File: src/rtl/cselsub_pkg.sv
// ----------------------------------------------------------------------------
// cselsub_pkg
// Shared constants and types for the pipelined carry-select subtractor.
//   WIDTH_DEFAULT / HALF_DEFAULT : default operand width and half width
//   result_t                     : {diff, no_borrow, ovf, zero} result bundle
//   SAT_POS / SAT_NEG            : saturation limits at the default width
// ----------------------------------------------------------------------------
package cselsub_pkg;

   localparam int WIDTH_DEFAULT = 32;
   localparam int HALF_DEFAULT  = WIDTH_DEFAULT / 2;

   typedef struct packed {
      logic [WIDTH_DEFAULT-1:0] diff;
      logic                     no_borrow;
      logic                     ovf;
      logic                     zero;
   } result_t;

   localparam logic [WIDTH_DEFAULT-1:0] SAT_POS = {1'b0, {(WIDTH_DEFAULT-1){1'b1}}};
   localparam logic [WIDTH_DEFAULT-1:0] SAT_NEG = {1'b1, {(WIDTH_DEFAULT-1){1'b0}}};

endpackage

File: src/rtl/csel_half_add.sv
// ----------------------------------------------------------------------------
// csel_half_add
// Plain W-bit adder with carry-in and carry-out, used as the building block
// for the low half and both speculative high halves of the subtractor.
//   a, b  in  W   addends
//   cin   in  1   carry-in
//   sum   out W   a + b + cin (mod 2^W)
//   cout  out 1   carry-out
// ----------------------------------------------------------------------------
module csel_half_add #(
   parameter int W = 16
) (
   input  logic [W-1:0] a,
   input  logic [W-1:0] b,
   input  logic         cin,
   output logic [W-1:0] sum,
   output logic         cout
);

   assign {cout, sum} = {1'b0, a} + {1'b0, b} + {{W{1'b0}}, cin};

endmodule

File: src/rtl/cselsub_pipe.sv
// ----------------------------------------------------------------------------
// cselsub_pipe
// Two-stage pipelined carry-select subtractor: diff = a - b = a + ~b + 1.
// Stage 1 registers the low-half sum and carry plus the raw high operands;
// stage 2 computes the high half for both carry-ins, selects with the
// registered low carry and registers the result and flags.
// Optional build macro: CSELSUB_SAT_EN -- saturate diff on signed overflow.
//   clk        in   1      rising-edge clock
//   rst_n      in   1      asynchronous active-low reset
//   in_valid   in   1      a/b valid
//   in_ready   out  1      a/b accepted this cycle when in_valid
//   a, b       in   WIDTH  minuend, subtrahend
//   out_valid  out  1      result fields valid
//   out_ready  in   1      consumer takes the result this cycle
//   diff       out  WIDTH  a - b (wrapped, or saturated with CSELSUB_SAT_EN)
//   no_borrow  out  1      1 when a >= b unsigned
//   ovf        out  1      signed overflow of a - b
//   zero       out  1      diff == 0
// ----------------------------------------------------------------------------
module cselsub_pipe
   import cselsub_pkg::*;
#(
   parameter int WIDTH = WIDTH_DEFAULT
) (
   input  logic             clk,
   input  logic             rst_n,
   input  logic             in_valid,
   output logic             in_ready,
   input  logic [WIDTH-1:0] a,
   input  logic [WIDTH-1:0] b,
   output logic             out_valid,
   input  logic             out_ready,
   output logic [WIDTH-1:0] diff,
   output logic             no_borrow,
   output logic             ovf,
   output logic             zero
);

   localparam int HALF = WIDTH / 2;

   // ------------------------------------------------------------------
   // Handshake
   // ------------------------------------------------------------------
   logic s1_valid_reg;
   logic s2_valid_reg;
   logic s2_load;
   logic s1_load;

   assign s2_load  = !s2_valid_reg || out_ready;
   assign in_ready = !s1_valid_reg || s2_load;
   assign s1_load  = in_valid && in_ready;

   // ------------------------------------------------------------------
   // Stage 1: low half of a + ~b + 1
   // ------------------------------------------------------------------
   logic [HALF-1:0] b_lo_inv;
   logic [HALF-1:0] lo_sum;
   logic            lo_cout;

   assign b_lo_inv = ~b[HALF-1:0];

   csel_half_add #(.W(HALF)) u_lo (
      .a    (a[HALF-1:0]),
      .b    (b_lo_inv),
      .cin  (1'b1),
      .sum  (lo_sum),
      .cout (lo_cout)
   );

   logic [HALF-1:0] lo_reg;
   logic            c_lo_reg;
   logic [HALF-1:0] a_hi_reg;
   logic [HALF-1:0] b_hi_inv_reg;

   always_ff @(posedge clk or negedge rst_n) begin
      if (!rst_n) begin
         s1_valid_reg <= 1'b0;
         lo_reg       <= '0;
         c_lo_reg     <= 1'b0;
         a_hi_reg     <= '0;
         b_hi_inv_reg <= '0;
      end else if (in_ready) begin
         // An empty-or-draining stage 1 follows in_valid; data only on accept.
         s1_valid_reg <= in_valid;
         if (s1_load) begin
            lo_reg       <= lo_sum;
            c_lo_reg     <= lo_cout;
            a_hi_reg     <= a[WIDTH-1:HALF];
            b_hi_inv_reg <= ~b[WIDTH-1:HALF];
         end
      end
   end

   // ------------------------------------------------------------------
   // Stage 2: speculative high halves for carry-in 0 and 1
   // ------------------------------------------------------------------
   logic [HALF-1:0] hi_sum  [2];
   logic            hi_cout [2];

   for (genvar gi = 0; gi < 2; gi++) begin : g_hi
      csel_half_add #(.W(HALF)) u_hi (
         .a    (a_hi_reg),
         .b    (b_hi_inv_reg),
         .cin  ((gi == 1) ? 1'b1 : 1'b0),
         .sum  (hi_sum[gi]),
         .cout (hi_cout[gi])
      );
   end

   logic [HALF-1:0]  hi_sel;
   logic             carry_sel;
   logic [WIDTH-1:0] raw_diff;
   logic             a_msb;
   logic             b_msb;
   logic             ovf_next;
   logic [WIDTH-1:0] diff_next;
   logic             zero_next;

   assign hi_sel    = c_lo_reg ? hi_sum[1]  : hi_sum[0];
   assign carry_sel = c_lo_reg ? hi_cout[1] : hi_cout[0];
   assign raw_diff  = {hi_sel, lo_reg};
   assign a_msb     = a_hi_reg[HALF-1];
   assign b_msb     = ~b_hi_inv_reg[HALF-1];

   // Overflow only possible when operand signs differ; then the result
   // must carry the sign of the minuend.
   assign ovf_next  = (a_msb != b_msb) && (raw_diff[WIDTH-1] != a_msb);

`ifdef CSELSUB_SAT_EN
   localparam logic [WIDTH-1:0] SAT_HI = {1'b0, {(WIDTH-1){1'b1}}};
   localparam logic [WIDTH-1:0] SAT_LO = {1'b1, {(WIDTH-1){1'b0}}};

   assign diff_next = ovf_next ? (a_msb ? SAT_LO : SAT_HI) : raw_diff;
`else
   assign diff_next = raw_diff;
`endif

   assign zero_next = (diff_next == '0);

   logic [WIDTH-1:0] diff_reg;
   logic             no_borrow_reg;
   logic             ovf_reg;
   logic             zero_reg;

   always_ff @(posedge clk or negedge rst_n) begin
      if (!rst_n) begin
         s2_valid_reg  <= 1'b0;
         diff_reg      <= '0;
         no_borrow_reg <= 1'b0;
         ovf_reg       <= 1'b0;
         zero_reg      <= 1'b0;
      end else if (s2_load) begin
         s2_valid_reg <= s1_valid_reg;
         if (s1_valid_reg) begin
            diff_reg      <= diff_next;
            no_borrow_reg <= carry_sel;
            ovf_reg       <= ovf_next;
            zero_reg      <= zero_next;
         end
      end
   end

   assign out_valid = s2_valid_reg;
   assign diff      = diff_reg;
   assign no_borrow = no_borrow_reg;
   assign ovf       = ovf_reg;
   assign zero      = zero_reg;

endmodule

File: config.mk
export PLATFORM = asap7
export DESIGN_NAME = cselsub_pipe
export DESIGN_NICKNAME = d
export VERILOG_FILES = /design/src/rtl/cselsub_pkg.sv /design/src/rtl/csel_half_add.sv /design/src/rtl/cselsub_pipe.sv
export SDC_FILE = /design/constraint.sdc
export NUM_CORES = 1
export LEC_CHECK = 0
export ABC_AREA = 1
export BUFFER_PORTS_ARGS = -buffer_cell BUFx2_ASAP7_75t_R
export CAP_MARGIN = 20
export CORE_AREA = 1.5 1.5 18.7 18.9
export CORNER = BC
export DETAILED_ROUTE_END_ITERATION = 7
export DIE_AREA = 0 0 20.2 20.4
export GPL_TIMING_DRIVEN = 1
export SETUP_SLACK_MARGIN = 10.0
export SLEW_MARGIN = 20
export SYNTH_ARGS = -nofsm -noshare
export SYNTH_HDL_FRONTEND = slang
export SYNTH_SLANG_ARGS = --single-unit
export TNS_END_PERCENT = 50
File: constraint.sdc
# times in ps, capacitances in fF
create_clock -name clk -period 510 [get_ports clk]
set_input_delay 76.5 -clock clk [delete_from_list [all_inputs] [get_ports clk]]
set_output_delay 76.5 -clock clk [all_outputs]
set_load 2 [all_outputs]
### Word-level counts from Yosys, hierarchy flattened

Cells that the tools add are included.

* reduce and logical (&&, ||, !) cells: 9
* bitwise gates (word level): 3
* $add $sub $neg: 4
* multiplexer cells: 2
* equality and inequality tests: 2

Operators by type and width (number)
* adder 16 x 16 -> 17 bit: 2
* adder 17 x 1 -> 17 bit (second input constant): 2
* zero test 32 bit: 1
* inverter 16 bit: 2
* two-way mux 16 bit: 1
* AND reduction 2 bit: 2
* logical AND 1 bit: 2
* zero test 1 bit: 2
* logical OR 1 bit: 2
* inequality test 1 bit: 2
* two-way mux 1 bit: 1
* inverter 1 bit: 1

* input bits: 68
* word-level logic and storage cells: 30
* register bits: 86
* output and inout port bits: 37

### Logic depth before layout (Yosys ltp)

Gate-level depths: netlist (run 1).

* depth in word-level cells: 5
* gate-level depth with buffers: 17
* depth with buffers taken out: 17

### By module

A second synthesis (run 1) with hierarchy kept.

* cell total of the unflattened synthesis: 1042
* area total of the unflattened synthesis: 127.006 µm²

Modules (own cells, without submodules)
* csel_half_add: cells an instance 199, seq. area each 0.000 µm², instances 3, area each 22.030 µm²
* cselsub_pipe: cells an instance 445, seq. area each 32.601 µm², instances 1, area each 60.915 µm²

### Worst setup path after synthesis (run 1)

OpenSTA, ideal clock, no wires.

* path kind: register to register
* start: register a_hi_reg[1]
* end: register zero_reg, in the netlist zero
* arrival: 265.8 ps
* setup time: 15.0 ps
* clock period less this slack: 280.8 ps
* required time: 495.0 ps
* cell stages (with the launch flop): 17
* path buffers: 0
* setup slack: 229.2 ps
* path through: DFFASRHQNx1 NAND2x2 INVx2 AOI21x1 NAND2x1 AOI21x1 OAI21x1 NOR2x2 NAND2x2 NOR2x2 XOR2x2 NAND2x1 NOR2x1 NAND2x1 NOR2x1 NAND2x1 OAI21x1

* word-level cells in the longest chain between the ends: 4

RTL lines
* start, declared: line cselsub_pipe.sv:72 `logic [HALF-1:0] a_hi_reg;`
* start signal, assigned: line cselsub_pipe.sv:88 `a_hi_reg <= a[WIDTH-1:HALF];`
* adder 16 x 16 -> 17 bit *: line csel_half_add.sv:20 `assign {cout, sum} = {1'b0, a} + {1'b0, b} + {{W{1'b0}}, cin};`
* adder 17 x 1 -> 17 bit: line csel_half_add.sv:20
* two-way mux 16 bit *: line cselsub_pipe.sv:119 `assign hi_sel = c_lo_reg ? hi_sum[1] : hi_sum[0];`
* zero test 32 bit *: line cselsub_pipe.sv:138 `assign zero_next = (diff_next == '0);`
* end signal, assigned: line cselsub_pipe.sv:158 `zero_reg <= zero_next;`
* end, declared: line cselsub_pipe.sv:143 `logic zero_reg;`

Every way passes the cells marked *; elsewhere a longest branch is shown, timed or not.
A chain may end at the register's enable or synchronous reset.

### Worst setup path after layout (run 1)

* start: register a_hi_reg[1]
* end: register diff_reg[30], in the netlist diff[30]

* word-level cells in the longest chain between the ends: 3

RTL lines
* adder 16 x 16 -> 17 bit *: line csel_half_add.sv:20
* adder 17 x 1 -> 17 bit: line csel_half_add.sv:20
* two-way mux 16 bit *: line cselsub_pipe.sv:119
* end signal, assigned: line cselsub_pipe.sv:155 `diff_reg <= diff_next;`
* end, declared: line cselsub_pipe.sv:140 `logic [WIDTH-1:0] diff_reg;`

Marks and branches as above.

==> qor.csv, run 1 <==
metric,value,unit
status,"finished, final reports clean",
largest_register_ff_count,32,
worstSetupPathType,reg2reg,
wl_m2,762,um
clkSinkCount,86,
setup-violations-final,0,
synth_compound_area_share,19.5,%
cts_resized,0,
grt_setup_unrepaired,no,
detailroute.wirelength.m4,118,um
grt_pass1_vias,5704,
cts_setup_buffers,0,
die_h,20.4,um
cts_tree,done,
total_leakage_power,53.1,nW
tns,0,ps
die_area,412,sq um
seq_area,32.6,sq um
grt_max_degree,58,
cp.required,547,ps
timing.slew.headroom,32.0,%
drc,0,
n_fill_cell,1529,
max_freq,3400,MHz
end_kind,register,
path_clk_slew,19,ps
routabilityCongestion,0.525,
antennaDiodeCount,0,
start_util,30.5,%
power_density,9820,nW/um^2
skew,2.85,ps
synth_top_area_cell,DFFASRHQNx1,
ios,105,
portBuffers,104,
die_w,20.2,um
fin_crit,294,ps
routed_wl,1750,um
startpoint_type,register,
track_usage,5.32,%
grt_pass1_wl,2810,um
holdCritStartpoint,b[28],
final_cell_mix,"INVx1, NOR2x1, BUFx2",
synth_cells,704,
final_common_cell,INVx1,
gr-total-overflow,0,
hpwlAfterDp,1480,um
synth_xor_area_share,10.5,%
drv_slew,0,
std_cell_rows,64,
drtIter0Drc,147,
synth_comb_area_leader,simple AND/OR/NAND/NOR gates,
synthFlopType,DFFASRHQNx1,
hold_violations,0,
max-cap-violations,0,
vias,5938,
layout.nets,961,
dp.cells,1008,
peakVddDrop,2.07,mV
core-area,297,sq um
synth_adder_area_share,1.61,%
htree_levels,3,
synth_area_leaders,"DFFASRHQNx1, NOR2x1, AO21x1",
dr_wl_m3,775,um
postSynthAreaPerCell,0.129,sq um
synth_simple_gate_area_share,24.6,%
arrival,331,ps
cts-root-buf,BUFx4,
instances_no_fill,1022,
numCtsBuffers,9,
hold_path.class,in2reg,
ys_warn_count,1,
critPathLaunch,a_hi_reg[1]$_DFFE_PN0P_,
worstMarginPinSlew,217,ps
yosysUniqueCellTypes,36,
synth.ff_latch_count,86,
synth.top_cell.area_share,36.0,%
async_flop_share,100,%
dr.pass1.iters,4,
r2r-start,a_hi_reg[1]$_DFFE_PN0P_,
fin_crit_sh,57.6,%
ys_seq_area_share,36.0,%
clockBufferDepth,2,
synthesis.area,90.5,sq um
wl_per_cell,1.71,um
viasPerCell,5.81,
path_max_fanout,5,
multiInputGateArea,50.9,sq um
postCtsHoldBufs,0,
area_growth,17.4,%
post_route_cells_drive_above_1_share,27.1,%
ant_nets,0,
worstSkewPairLatency,49,ps
[critical path, stage by stage, from the launching register on]
cell and delay, ps:
DFFASRHQNx1 64, NAND2x2 21, INVx2 7, AOI21x1 18, NAND2x1 13, AOI21x1 19, OAI21x1 18, NOR2x2 13
NAND2x2 13, NOR2x2 15, NAND2x1 12, NOR2x2 12, AND3x1 24, OA21x2 18, AO21x2 12
[area by class of cell]
type,count,area share [%]
clock buffers,12,1.32
clock inverters,2,0.192
inverters,128,5.32
multi-input cells,472,47.9
flip-flops and latches,86,30.7
well taps,128,3.51
tie cells,86,3.54
repair buffers,108,7.52
[power breakdown]
part           total (mW)  internal (mW)  switching, mW
sequential          0.346          0.297         0.0489
combinational       0.542          0.245          0.297
clock               0.156         0.0698         0.0859
[logic make-up after synthesis]
family / after synthesis
simple gates: 234
compound gates: 169
buf+inv: 145
flops: 86
xor+xnor: 59
fa+ha+maj: 10
other cells: 1
[layer usage]
layer  global-route usage [%]  up-vias  part of all wire (%)
M1                          -     2468                     -
M2                       12.7     3185                    44
M3                       9.76      214                    44
M4                       1.77       71                   6.8
M5                       1.93        0                   5.1
M6                          0        0                     0
M7                          0        -                     0
[final timing paths]
check	cells past startpoint	slack (ps)	to
setup / recovery	14	216	diff[30]$_DFFE_PN0P_
hold / removal	2	30	b_hi_inv_reg[12]$_DFFE_PN0P_
setup reg to reg	14	216	diff[30]$_DFFE_PN0P_
hold reg to reg	1	39	lo_reg[13]$_DFFE_PN0P_
max in group asynchronous	2	375	b_hi_inv_reg[2]$_DFFE_PN0P_
min in group asynchronous	1	56	diff[11]$_DFFE_PN0P_
[through the flow]
step / setup WS, ps / util (%) / total power [mW] / hold WS, ps / area, sq um
after floorplan: 229 / - / 0.798 / 36.9 / 94.2
final: 216 / 35.8 / 1.04 / 30.5 / 106
after CTS: 213 / 35.8 / 1.06 / 27.8 / 106
after global placement: 213 / 35.3 / 0.899 / 38.2 / 105
after detailed placement: 209 / 35.3 / 0.901 / 38.9 / 105
after global routing: 202 / 35.8 / 1.09 / 26.6 / 106
[Yosys cell counts (all sizes together) (3+ instances only)]
cell,count
AND2,18
AND3,8
AO21,75
AOI21,35
AOI22,4
BUF,17
DFFASRHQN,86
INV,128
MAJ,8
NAND2,69
NAND3,8
NOR2,117
NOR3,4
OA21,16
OAI21,32
OAI22,3
OR2,4
XNOR2,23
XOR2,36
No activity file was read; power rests on OpenSTA's default activity.
==> inputs of run 2 (changes only) <==
- clock period: 510 -> 240 ps (I/O delays scaled with it)
==> run 2 against run 1 <==
  * The flow now finishes with violations (setup timing)
  * Core utilization increased by 4.3 points
  * Clock-buffer cell count decreased by 2
  * Clock power increased by 110%
  * First-iteration DRC count decreased by 50%
  * Register-to-register slack got worse by 250 ps
  * Combinational power increased to 2.6 times the previous value
==> qor.csv, run 2 (synthesis results as in run 1) <==
metric,value,unit
status,"complete, but fails checks",
violations,setup timing,
final_cell_mix,"BUFx2, INVx1, BUFx3",
clkSinkCount,86,
path_max_fanout,4,
worstSkewPairLatency,49,ps
htree_levels,3,
hpwlAfterDp,1540,um
seq_area,32.6,sq um
die_h,20.4,um
fin_crit_sh,116,%
path_clk_slew,20,ps
max_freq,3590,MHz
n_fill_cell,1550,
grt_pass1_vias,6229,
cp.required,277,ps
end_kind,register,
clockBufferDepth,2,
hold_violations,0,
max-cap-violations,0,
multiInputGateArea,51.2,sq um
post_route_cells_drive_above_1_share,37.5,%
drc,0,
grt_setup_unrepaired,yes,
drtIter0Drc,74,
timing.slew.headroom,60.5,%
largest_register_ff_count,32,
cts-root-buf,BUFx4,
worstMarginPinSlew,126,ps
die_area,412,sq um
final_common_cell,BUFx2,
skew,3.23,ps
track_usage,5.50,%
setup-violations-final,13,
vias,6495,
antennaDiodeCount,0,
r2r-end,zero$_DFFE_PN0P_,
power_density,20700,nW/um^2
numCtsBuffers,9,
wl_per_cell,1.55,um
startpoint_type,register,
std_cell_rows,64,
r2r-start,b_hi_inv_reg[2]$_DFFE_PN0P_,
utilization,40.1,%
viasPerCell,5.58,
start_util,30.5,%
portBuffers,104,
gr-total-overflow,0,
area_growth,31.5,%
tns,-315,ps
layout.nets,1103,
ant_nets,0,
peakVddDrop,3.94,mV
die_w,20.2,um
fin_crit,279,ps
arrival,316,ps
reg2reg_depth,14,
setup_slack,-38.6,ps
dr.pass1.iters,2,
cts_tree,done,
routed_wl,1810,um
worstSetupPathType,reg2reg,
routabilityCongestion,0.533,
hold_path.class,in2async,
grt_max_degree,52,
ios,105,
core-area,297,sq um
ff2ff_setup_slack,-39,ps
preCtsSetupSlack,-42.5,ps
drv_slew,0,
grt_pass1_wl,2970,um
total_leakage_power,63.7,nW
==> run 2: cell count changes in the layout (fill, tap and decap cells not counted), sizes merged <==
cell and change:
INV +1, BUF +140, CKINVDC +1
==> run 2: per-stage QoR <==
| step | area (sq um) | hold slack (ps) | total power [mW] | instances |
|---|---|---|---|---|
| floorplan | 94.2 | 19.1 | 1.70 | 789 |
| global placement | 114 | 38.1 | 2.12 | 1108 |
| detailed placement | 114 | 39.0 | 2.13 | 1108 |
| CTS | 118 | 0.488 | 2.48 | 1156 |
| global route | 119 | 0.659 | 2.57 | 1164 |
| finish | 119 | 1.90 | 2.46 | 1164 |
==> run 2: metal layers <==
metal | part of all wire, % | up-vias | global-route usage, % | wire length (um)
M7 | 0 | - | 0 | 0
M6 | 0 | 0 | 0 | 0
M5 | 5.0 | 0 | 1.95 | 91
M4 | 6.4 | 76 | 1.52 | 115
M3 | 44 | 230 | 10.4 | 803
M2 | 44 | 3439 | 13.1 | 795
M1 | - | 2750 | - | -
==> run 2: area by class of cell <==
class                      count  area share, %
clock inverter                 4          0.502
inverter                     128           4.76
sequential                    86           27.4
multi-input combinational    472           43.0
tap                          128           3.14
timing repair buffer         250           17.1
tie                           86           3.16
clock buffer                  10          0.968
==> run 2: worst max-delay path by stage <==
stage | startpoint | endpoint | slack (ps) | depth (start not counted)
after floorplan | a_hi_reg[1]$_DFFE_PN0P_ | zero$_DFFE_PN0P_ | -39 | 16
after global placement | a_hi_reg[5]$_DFFE_PN0P_ | zero$_DFFE_PN0P_ | -39 | 14
after detailed placement | a_hi_reg[5]$_DFFE_PN0P_ | zero$_DFFE_PN0P_ | -42 | 13
after CTS | a_hi_reg[2]$_DFFE_PN0P_ | zero$_DFFE_PN0P_ | -39 | 14
after global routing | b_hi_inv_reg[3]$_DFFE_PN0P_ | zero$_DFFE_PN0P_ | -52 | 15
final | b_hi_inv_reg[2]$_DFFE_PN0P_ | zero$_DFFE_PN0P_ | -39 | 14
==> run 2: critical path, cell delays in order, from the launching register on <==
cell and delay [ps]:
DFFASRHQNx1 55, XOR2x2 35, BUFx3 15, AOI21x1 8, OAI21x1 17, XOR2x2 32, NAND2x2 11, NOR2x2 14
XOR2x2 28, NAND2x1 8, NOR2x1 8, NAND2x1 7, NOR2x1 9, NAND2x1 8, OAI21x1 9
==> run 2: what timing repair did <==
action | 4_1_cts | 5_1_grt
setup buffers | 10 | 2
pin swaps | 18 | 8
hold buffers | 24 | 6
hold endpoints to repair | 21 | 6
endpoints found under the setup margin | 13 | 15
resized for setup | 2 | 4
==> run 2: report_power, final <==
group | internal, mW | switching [mW]
registers | 0.629 | 0.0885
logic | 0.721 | 0.698
clock network | 0.131 | 0.195
total | 1.48 | 0.982
==> inputs of run 3 (changes only) <==
- CORE_AREA: 1.5 1.5 18.7 18.9 -> 1.5 1.5 21.9 22.1
- DIE_AREA: 0 0 20.2 20.4 -> 0 0 23.4 23.6
- SYNTH_HIERARCHICAL: unset -> 1
- SYNTH_MINIMUM_KEEP_SIZE: unset -> 0
==> run 3 against run 2 <==
  * The run still ends with setup timing unresolved
  * Sequential power up 0.8%
  * Sequential cell count unchanged
  * Clock skew up 2.1 ps
  * Worst hold slack better by 0.93 ps
  * Power up 29%
  * Clock power up 8.6%
  * Via count up 47%
  * Routed wire length up 68%
  * Largest cell class unchanged
==> qor.csv, run 3 <==
metric,value,unit
grt_setup_unrepaired,yes,
grt_pass1_vias,9050,
ios,105,
seq_area,32.6,sq um
path_max_fanout,3,
std_cell_rows,75,
max_freq,3570,MHz
timing.slew.headroom,75.9,%
skew,5.31,ps
synth_area_leaders,"DFFASRHQNx1, NAND2x1, NOR2x1",
yosysUniqueCellTypes,30,
fin_crit,280,ps
drtIter0Drc,170,
setup-violations-final,14,
total_leakage_power,95.3,nW
clkSinkCount,86,
violations,setup timing,
numCtsBuffers,9,
hold_path.class,in2reg,
peakVddDrop,5.05,mV
cp.required,277,ps
ant_nets,0,
startpoint_type,register,
power_density,19700,nW/um^2
htree_levels,3,
start_util,30.8,%
arrival,318,ps
postSynthAreaPerCell,0.122,sq um
die_w,23.4,um
netlist_top_cells_count,"NAND2x1, NOR2x1, INVx1",
wl_per_cell,1.93,um
ys_seq_area_share,25.7,%
routabilityCongestion,0.616,
die_area,552,sq um
gr-total-overflow,0,
worstSetupPathType,reg2reg,
tns,-206,ps
grt_pass1_wl,4700,um
core-area,412,sq um
multiInputGateArea,86.1,sq um
antennaDiodeCount,0,
worstSkewPairLatency,53,ps
n_fill_cell,2108,
synth.top_cell.area_share,25.7,%
path_clk_slew,25,ps
routed_wl,3030,um
drc,0,
instances_no_fill,1569,
synthesis.area,127,sq um
setup_slack,-40.4,ps
utilization,39.2,%
vias,9565,
area_growth,27.1,%
post_route_cells_drive_above_1_share,37.7,%
end_kind,register,
largest_register_ff_count,32,
layout.nets,1488,
drv_slew,0,
portBuffers,104,
hold_violations,0,
power.total,3.19,mW
synth.ff_latch_count,86,
fin_crit_sh,117,%
ys_warn_count,35,
final_cell_mix,"NAND2x1, NOR2x1, BUFx3",
max-cap-violations,0,
track_usage,6.67,%
grt_max_degree,34,
synth_top_area_cell,DFFASRHQNx1,
hpwlAfterDp,2630,um
worstMarginPinSlew,77.2,ps
dr.pass1.iters,4,
final_common_cell,NAND2x1,
hold_ws,2.83,ps
cts_tree,done,
status,"complete, but fails checks",
synthFlopType,DFFASRHQNx1,
synth_most_common_cell,NAND2x1,
die_h,23.6,um
clockBufferDepth,2,
dp.cells,1531,
async_flop_share,100,%
viasPerCell,6.10,
cts-root-buf,BUFx4,
synth_cells,1042,
run 3: cell types whose count changed in the layout (fill, tap and decap cells not counted), sizes merged, moves of 8 or more:
| cell | previous run | this run |
|---|---|---|
| AND2 | 18 | 8 |
| AND3 | 8 | 17 |
| AO21 | 75 | 92 |
| BUF | 260 | 304 |
| INV | 131 | 157 |
| MAJ | 8 | 0 |
| NAND2 | 69 | 202 |
| NAND3 | 8 | 20 |
| NOR2 | 117 | 159 |
| OA21 | 16 | 39 |
| OAI21 | 32 | 81 |
| XNOR2 | 23 | 36 |
| XOR2 | 36 | 69 |
run 3: worst paths after layout:
check	slack [ps]	to	startpoint	cells past startpoint
setup / recovery	-40	zero$_DFFE_PN0P_	a_hi_reg[0]$_DFFE_PN0P_	17
hold / removal	3	a_hi_reg[10]$_DFFE_PN0P_	a[26]	3
setup reg to reg	-40	zero$_DFFE_PN0P_	a_hi_reg[0]$_DFFE_PN0P_	17
hold reg to reg	41	out_valid$_DFFE_PN0P_	s1_valid_reg$_DFFE_PN0P_	1
max in group asynchronous	161	s1_valid_reg$_DFFE_PN0P_	rst_n	4
min in group asynchronous	14	b_hi_inv_reg[8]$_DFFE_PN0P_	rst_n	3
run 3: layout make-up:
cell class | instances | area share, %
multi-input combinational | 781 | 53.3
sequential | 86 | 20.2
timing repair buffer | 294 | 15.7
inverter | 153 | 4.40
tap | 150 | 2.71
tie | 89 | 2.41
clock buffer | 10 | 0.677
clock inverter | 6 | 0.641
run 3: metal layers:
metal	GRT usage, %	vias to the layer above	wire length (um)
M2	14.1	5235	1130
M6	0	0	0
M3	14.9	346	1620
M1	-	3892	-
M7	0	-	0
M4	1.35	92	165
M5	1.90	0	119
run 3: per-stage QoR:
step / area, sq um / setup slack [ps]
finish: 161 / -40.4
global route: 161 / -55.6
CTS: 161 / -40.7
detailed placement: 157 / -37.6
global placement: 157 / -37.0
floorplan: 131 / -51.6
run 3: critical path, cell delays in order (launching register included):
cell         delay [ps]
DFFASRHQNx1          45
INVx2                12
FAx1                 21
INVx1                15
FAx1                 22
INVx1                14
NAND2x1              12
AOI21x1              12
NAND3x1              13
NAND2x1              13
XOR2x1               20
NAND2x1              11
OAI21x1              13
NOR2x1               10
NAND2x1               8
NOR2x1                9
NAND2x1               8
OAI21x1               9
run 3: what timing repair did:
item                                    in CTS  in global routing
endpoints found under the hold margin       30                  3
endpoints found under the setup margin      18                 18
hold buffers                                14                  3
resized for setup                           12                  5
setup buffers                                8                  1
pin swaps                                   24                 17
run 3: cell families (layout without fill, tap and decap cells):
kind of cell / count (synthesis) / after routing / synth area share [%]
other cells: 2 / 89 / 0.0689
xor+xnor: 105 / 105 / 13.3
compound gates: 256 / 256 / 21.1
fa+ha+maj: 6 / 6 / 0.964
flops: 86 / 86 / 25.7
buf+inv: 173 / 463 / 6.90
simple gates: 414 / 414 / 32.0
run 3: power breakdown:
group	internal, mW	switching (mW)	leakage, nW	total (mW)
Combinational	1.00	1.11	83.8	2.11
Clock	0.130	0.225	1.32	0.354
Sequential	0.643	0.0814	10.1	0.724
Total	1.78	1.41	95.3	3.19
